### src/rtl/reset_sequencer.sv
// Reset sequencer: synchronizes an async reset, stretches it, then releases
// NUM_CH reset channels one by one in index order, with a software restart.
// Ports:
//   CLK        - rising-edge clock
//   RST        - asynchronous active-high reset
//   SW_RST_REQ - synchronous software reset request
//   SYNC_RST   - per-channel active-high reset, bit 0 released first
//   RST_DONE   - high once every channel is released
//   RST_CAUSE  - source of last reset (0 = RST, 1 = SW_RST_REQ)
module reset_sequencer #(
  parameter int NUM_STAGES  = 2,
  parameter int NUM_CH      = 4,
  parameter int STRETCH_CYC = 16,
  parameter int STAGGER_CYC = 4
) (
  input  logic              CLK,
  input  logic              RST,
  input  logic              SW_RST_REQ,
  output logic [NUM_CH-1:0] SYNC_RST,
  output logic              RST_DONE,
  output logic              RST_CAUSE
);

  localparam int MAXC = (STRETCH_CYC > STAGGER_CYC) ?
                        STRETCH_CYC : STAGGER_CYC;
  localparam int CW   = $clog2(MAXC + 1);
  localparam int IW   = $clog2(NUM_CH) + 1;

  // Software restart counts the full stretch from the request edge.
  localparam logic [CW-1:0] S_M1 = CW'(STRETCH_CYC - 1);
  // Leaving SYNC already consumes one stretch cycle (the edge that
  // sees the chain output high), so load one less.
  localparam logic [CW-1:0] S_M2 =
    CW'((STRETCH_CYC > 1) ? STRETCH_CYC - 2 : 0);
  localparam logic [CW-1:0] T_M1 = CW'(STAGGER_CYC - 1);
  localparam logic [IW-1:0] LAST = IW'(NUM_CH - 1);

  typedef enum logic [1:0] {
    SYNC,
    STRETCH,
    RELEASE,
    RUN
  } state_e;

  state_e            state_q, state_d;
  logic [NUM_STAGES-1:0] sync_q, sync_d;
  logic [CW-1:0]     cnt_q, cnt_d;
  logic [IW-1:0]     idx_q, idx_d;
  logic [NUM_CH-1:0] rst_q, rst_d;
  logic              done_q, done_d;
  logic              cause_q, cause_d;
  logic              sw_hit;
  logic              rel_en;
  logic [IW-1:0]     rel_idx;
  logic              sync_out;

  assign sync_d   = {sync_q[NUM_STAGES-2:0], 1'b1};
  assign sync_out = sync_q[NUM_STAGES-1];

  // State register
  always_ff @(posedge CLK or posedge RST) begin
    if (RST) begin
      state_q <= SYNC;
    end else begin
      state_q <= state_d;
    end
  end

  // Next-state, counter and channel index
  always_comb begin
    state_d = state_q;
    cnt_d   = cnt_q;
    idx_d   = idx_q;
    sw_hit  = 1'b0;
    rel_en  = 1'b0;
    rel_idx = '0;
    unique case (state_q)
      SYNC: begin
        if (sync_out) begin
          if (STRETCH_CYC == 1) begin
            rel_en  = 1'b1;
            state_d = (NUM_CH == 1) ? RUN : RELEASE;
            cnt_d   = T_M1;
            idx_d   = IW'(1);
          end else begin
            state_d = STRETCH;
            cnt_d   = S_M2;
          end
        end
      end
      STRETCH: begin
        if (cnt_q == '0) begin
          rel_en  = 1'b1;
          state_d = (NUM_CH == 1) ? RUN : RELEASE;
          cnt_d   = T_M1;
          idx_d   = IW'(1);
        end else begin
          cnt_d = cnt_q - CW'(1);
        end
      end
      RELEASE: begin
        if (cnt_q == '0) begin
          rel_en  = 1'b1;
          rel_idx = idx_q;
          cnt_d   = T_M1;
          if (idx_q == LAST) begin
            state_d = RUN;
          end else begin
            idx_d = idx_q + IW'(1);
          end
        end else begin
          cnt_d = cnt_q - CW'(1);
        end
      end
      RUN: begin
        state_d = RUN;
      end
    endcase
    // Software request wins over any release on the same edge.
    if (SW_RST_REQ && (state_q != SYNC)) begin
      sw_hit  = 1'b1;
      rel_en  = 1'b0;
      state_d = STRETCH;
      cnt_d   = S_M1;
      idx_d   = '0;
    end
  end

  // Output flop next values
  always_comb begin
    rst_d   = rst_q;
    done_d  = done_q;
    cause_d = cause_q;
    if (sw_hit) begin
      rst_d   = '1;
      done_d  = 1'b0;
      cause_d = 1'b1;
    end else if (rel_en) begin
      for (int k = 0; k < NUM_CH; k++) begin
        if (rel_idx == IW'(k)) begin
          rst_d[k] = 1'b0;
        end
      end
      if (rel_idx == LAST) begin
        done_d = 1'b1;
      end
    end
  end

  // Datapath and output flops
  always_ff @(posedge CLK or posedge RST) begin
    if (RST) begin
      sync_q  <= '0;
      cnt_q   <= '0;
      idx_q   <= '0;
      rst_q   <= '1;
      done_q  <= 1'b0;
      cause_q <= 1'b0;
    end else begin
      sync_q  <= sync_d;
      cnt_q   <= cnt_d;
      idx_q   <= idx_d;
      rst_q   <= rst_d;
      done_q  <= done_d;
      cause_q <= cause_d;
    end
  end

  assign SYNC_RST  = rst_q;
  assign RST_DONE  = done_q;
  assign RST_CAUSE = cause_q;

endmodule

### config.mk
export PLATFORM = asap7
export DESIGN_NAME = reset_sequencer
export DESIGN_NICKNAME = d
export VERILOG_FILES = /design/src/rtl/reset_sequencer.sv
export SDC_FILE = /design/constraint.sdc
export NUM_CORES = 1
export LEC_CHECK = 0
export ABC_AREA = 0
export BUFFER_PORTS_ARGS = -buffer_cell BUFx3_ASAP7_75t_R
export CAP_MARGIN = 20
export CORE_ASPECT_RATIO = 0.9
export CORE_MARGIN = 3
export CORE_UTILIZATION = 40
export CORNER = TC
export DETAILED_ROUTE_END_ITERATION = 7
export PLACE_DENSITY = 0.67
export SYNTH_ARGS = -nofsm -noshare
export SYNTH_HDL_FRONTEND = slang
export SYNTH_SLANG_ARGS = --single-unit
### constraint.sdc
# times in ps, capacitances in fF
create_clock -name CLK -period 390 [get_ports CLK]
set_input_delay 78 -clock CLK [delete_from_list [all_inputs] [get_ports CLK]]
set_output_delay 78 -clock CLK [all_outputs]
set_load 2 [all_outputs]
Word level (Yosys, flattened, before mapping)
Cells that the tools add are included.
{ "word_totals": {"ff_bits": 18, "inputBits": 3, "out_inout_bits": 6, "word_cells": 74} }
{ "classes": {"n_addsub": 2, "n_eq_ne": 12, "muxes": 30, "n_reduce_logical": 20} }
{ "op_table": {"columns": ["operator", "n"], "rows": [
  ["two-way mux 3 bit", 6],
  ["two-way mux 5 bit", 3],
  ["!= test 3 bit, second input constant", 5],
  ["nonzero test 2 bit", 6],
  ["two-way mux 1 bit", 11],
  ["two-way mux 2 bit", 5],
  ["one-hot mux 5 bit (2 select lines)", 1],
  ["AND reduction 2 bit", 5],
  ["equality test 3 x 2 -> 1 bit, second input constant", 3],
  ["two-way mux 4 bit", 2],
  ["one-hot mux 2 bit (4 select lines)", 1],
  ["AND reduction 4 bit", 2],
  ["one-hot mux 3 bit (2 select lines)", 1],
  ["nonzero test 3 bit", 2],
  ["zero test 5 bit", 1],
  ["subtractor 5 x 1 -> 5 bit, second input constant", 1],
  ["equality test 2 bit, second input constant", 2],
  ["adder 3 x 1 -> 3 bit, second input constant", 1],
  ["equality test 3 x 1 -> 1 bit, second input constant", 1],
  ["zero test 3 bit", 1],
  ["equality test 2 x 1 -> 1 bit, second input constant", 1],
  ["zero test 2 bit", 1],
  ["OR reduction 2 bit", 1],
  ["logical AND 1 bit", 1]
]} }

Logic depth before layout (Yosys ltp)
{ "logic_depth": {"word_depth": 7, "depth_mapped": 5, "depth_no_buf": 4} }

Worst setup path before layout
Ideal clock, no wire load.
{ "synth_timing": {"kind": "register -> register", "start": "register cnt_q[0]", "end": "register done_q, in the netlist RST_DONE", "setup_time_ps": 28.3, "t_arrival_ps": 201.8, "setup_slack_ps": 159.9, "stages_incl_launch_ff": 5, "n_path_buf": 0, "cell_sequence": "DFFASRHQNx1 -> AND4x1 -> NAND2x1 -> OR5x1 -> AOI22x1"} }
{ "synth_via": {"elab_chain_cells": 6, "word_cells_on_any_way": 10, "classes_between": "eq/ne (1); mux (5); reduce/logical (4)"} }
{ "synth_lines": {"columns": ["item", "line_no", "rtl"], "rows": [
  ["start: declaration", "47", "logic [CW-1:0] cnt_q, cnt_d;"],
  ["start signal: assignment", "161", "cnt_q <= cnt_d;"],
  ["zero test 5 bit (*)", "92, 102", null],
  ["two-way mux 3 bit or two-way mux 1 bit (tied branches)", "102, 92", null],
  ["two-way mux 3 bit or two-way mux 1 bit (tied branches)", null, null],
  ["equality test 3 x 2 -> 1 bit or two-way mux 1 bit (tied branches)", "144, 120", null],
  ["nonzero test 2 bit (no line)", null, null],
  ["AND reduction 2 bit (no line) (*)", null, null],
  ["end signal: assignment", "164", "done_q <= done_d;"],
  ["end: declaration", "50", "logic done_q, done_d;"]
]} }
Mark *: on every way between the ends. The rest lies on a longest branch, timed or not.
A chain may end at the register's enable or synchronous reset.

Worst setup path after layout
{ "layout_timing": {"start": "register state_q[0]", "end": "register cnt_q[2]"} }
{ "layout_via": {"elab_chain_cells": 4, "word_cells_on_any_way": 11, "classes_between": "eq/ne (3); mux (2); reduce/logical (6)"} }
{ "layout_lines": {"columns": ["item", "line_no", "rtl"], "rows": [
  ["start: declaration", "45", "state_e state_q, state_d;"],
  ["start signal: assignment", "65", "state_q <= state_d;"],
  ["equality test 2 bit (tied with other cells)", "77", "unique case (state_q)"],
  ["OR reduction 2 bit (no line) or logical AND 1 bit (tied branches)", null, null],
  ["one-hot mux 5 bit (2 select lines) (tied with other cells)", "77", null],
  ["two-way mux 5 bit or AND reduction 2 bit (tied branches)", null, null]
]} }
Parallel ways exist; a longest one is shown, timed or not.

==> flow_metrics.env <==
export IMPL_synth_area_leaders="DFFASRHQNx1, OA21x2, AO21x1"
export IMPL_yosys_warnings=1
export IMPL_synth_seq_area_share_pct=47.6
export IMPL_final_seq_area_um2=6.82
export IMPL_synthToLayoutAreaGrowth_pct=18.3
export IMPL_synth_area_um2=14.3
export IMPL_synth_compound_area_share_pct=20.6
export IMPL_path_max_fanout=11
export IMPL_drive_above_1_share_pct=23.0
export IMPL_path_clk_slew_ps=30
export IMPL_peakVddDrop_v=0.00140
export IMPL_cts_root_buf="BUFx2"
export IMPL_first_pass_iters=2
export IMPL_finalWorstSetupSlack_ps=133
export IMPL_grt_pass1_wl_um=400
export IMPL_row_count=20
export IMPL_yosysTopAreaCellShare_pct=47.6
export IMPL_hold_viol=0
export IMPL_die_h_um=11.7
export IMPL_hpwl_um=188
export IMPL_cts_buffers=3
export IMPL_crit_start="state_q[0]"
export IMPL_layout_common_cells="TIEHIx1, DFFASRHQNx1, INVx1, AO21x1, OA21x2"
export IMPL_start_util_pct=42.4
export IMPL_maxCapViolCount=0
export IMPL_cts_htree_levels=1
export IMPL_nets=131
export IMPL_clock_sinks=18
export IMPL_finalCritPeriodShare_pct=66.0
export IMPL_setup_tns_ps=0
export IMPL_synth_comb_area_leader="simple AND/OR/NAND/NOR gates"
export IMPL_final_common_cell="TIEHIx1"
export IMPL_reg2reg_depth=4
export IMPL_yosys_area_top_type="DFFASRHQNx1"
export IMPL_finalPower_uw=75.0
export IMPL_fmax_ghz=3.89
export IMPL_r2r_start="state_q[0]"
export IMPL_tightest_slew_ps=161
export IMPL_rr_endpoint="cnt_q[2]"
export IMPL_die_width_um=12.3
export IMPL_insertion_delay_ps=44
export IMPL_grt_overflow_total=0
export IMPL_multiInputGateArea_um2=6.47
export IMPL_drc_errors=0
export IMPL_dieArea_um2=144
export IMPL_final_min_clock_period_ps=257
export IMPL_io_buffers=8
export IMPL_setup_viol=0
export IMPL_cp_endpoint="cnt_q[2]"
export IMPL_power_density_nw_per_um2=4420
export IMPL_synthAdderAreaFrac_pct=0
export IMPL_fillers=190
export IMPL_startpoint_type="flop"
export IMPL_clock_path_buffers=2
export IMPL_vias_per_cell=5.80
export IMPL_wl_per_cell_um=1.44
export IMPL_slew_headroom_pct=49.7
export IMPL_slew_violations=0
export IMPL_first_global_vias=880
export IMPL_required_ps=418
export IMPL_worst_endpoint_arrival_ps=285
export IMPL_skew_ps=4.01
export IMPL_synth_xor_area_share_pct=2.24
export IMPL_finalWirelength_um=239
export IMPL_num_io_pins=9
export IMPL_core_um2=33.8
export IMPL_place_ws_ps=141
export IMPL_p_leak_uw=0.0123
export IMPL_ant_nets=0
export IMPL_min_path_type="flop to flop"
export IMPL_cts_hold_fix_buffers=0
export IMPL_ys_types=25
export IMPL_rrSetupSlack_ps=133
export IMPL_syn_mean_instance_area_um2=0.143
export IMPL_critPathKind="flop to flop"
export IMPL_grt_max_degree=19
export IMPL_cp_end_kind="flop"
export IMPL_ys_seq_elements=18
export IMPL_cts_tree="done"
export IMPL_place_gp_congestion=0.487
export IMPL_cts_setup_buffers=0
export IMPL_synth_simple_area_share_pct=22.3
export IMPL_ctsResizeCount=0
export IMPL_synthCells=100
export IMPL_drt_iter0_drc=20
export IMPL_antennaDiodeCount=0
export IMPL_grt_use_total_pct=2.10
export IMPL_rsz0062_at_grt="no"
export IMPL_outcome="finished, final reports clean"
export IMPL_route_vias_total=962
[final cells by class]
type | instances | share of cell area [%]
inverter | 17 | 4.47
clock buffer | 3 | 1.29
tie | 19 | 4.90
tap | 40 | 6.87
timing repair buffer | 8 | 4.12
sequential | 18 | 40.2
multi-input combinational | 61 | 38.1
[synthesized netlist by cell type, drive strengths merged]
master	instances
NAND2	7
DFFASRHQN	18
AND5	1
OR5	2
TIEHI	1
NOR3	2
AND3	4
OR3	2
XNOR2	1
AOI21	2
AO32	2
INV	17
XOR2	1
AND4	4
OA21	9
NOR2	4
AO22	1
BUF	3
OR4	1
AND2	4
AO21	9
OAI21	3
AOI22	2
[how the worst min path moves through the flow]
stage	from	end	cells after the start
after floorplan	sync_q[0]	sync_q[1]	1
after global placement	sync_q[0]	sync_q[1]	1
after detailed placement	sync_q[0]	sync_q[1]	1
after CTS	sync_q[0]	sync_q[1]	1
after global routing	sync_q[0]	sync_q[1]	1
final	sync_q[0]	sync_q[1]	1
[sequential cells by signal, indices dropped and copies added (netlist names)]
signal	cells
cnt_q	5
SYNC_RST	4
idx_q	3
state_q	2
sync_q	2
RST_CAUSE	1
RST_DONE	1
[metrics by stage]
stage          hold WS, ps  instance area [um2]  std cells  util [%]
2_1_floorplan         46.6                 15.1        118         -
3_3_place_gp          48.2                 16.8        163      49.5
3_5_place_dp          50.4                 16.8        163      49.5
4_1_cts               49.1                 17.0        166      50.2
5_1_grt               50.8                 17.0        166      50.2
6_report              48.1                 17.0        166      50.2
[power by group]
part	internal, uW	switching, uW
clock	8.05	15.8
sequential	41.4	1.59
combinational	2.98	5.16
[critical path, cell delays in order (launching register included)]
cell	delay [ps]
DFFASRHQNx1	106
NOR3x1	42
AOI21x1	39
AND4x1	36
OR3x1	16
[layer usage]
layer | GRT usage (%) | wire (um) | vias to the layer above
M3 | 3.75 | 107 | 37
M5 | 0.647 | 6 | 0
M7 | 0 | 0 | -
M6 | 0 | 0 | 0
M1 | - | - | 374
M4 | 0.864 | 17 | 7
M2 | 4.98 | 107 | 544
[cell families after synthesis]
| logic type | count (synthesis) |
|---|---|
| AND/OR/NAND/NOR | 31 |
| AO/OA/AOI/OAI | 28 |
| buffers and inverters | 20 |
| flip-flops | 18 |
| XOR/XNOR | 2 |
| other | 1 |
(Power assumes the default switching activity.)
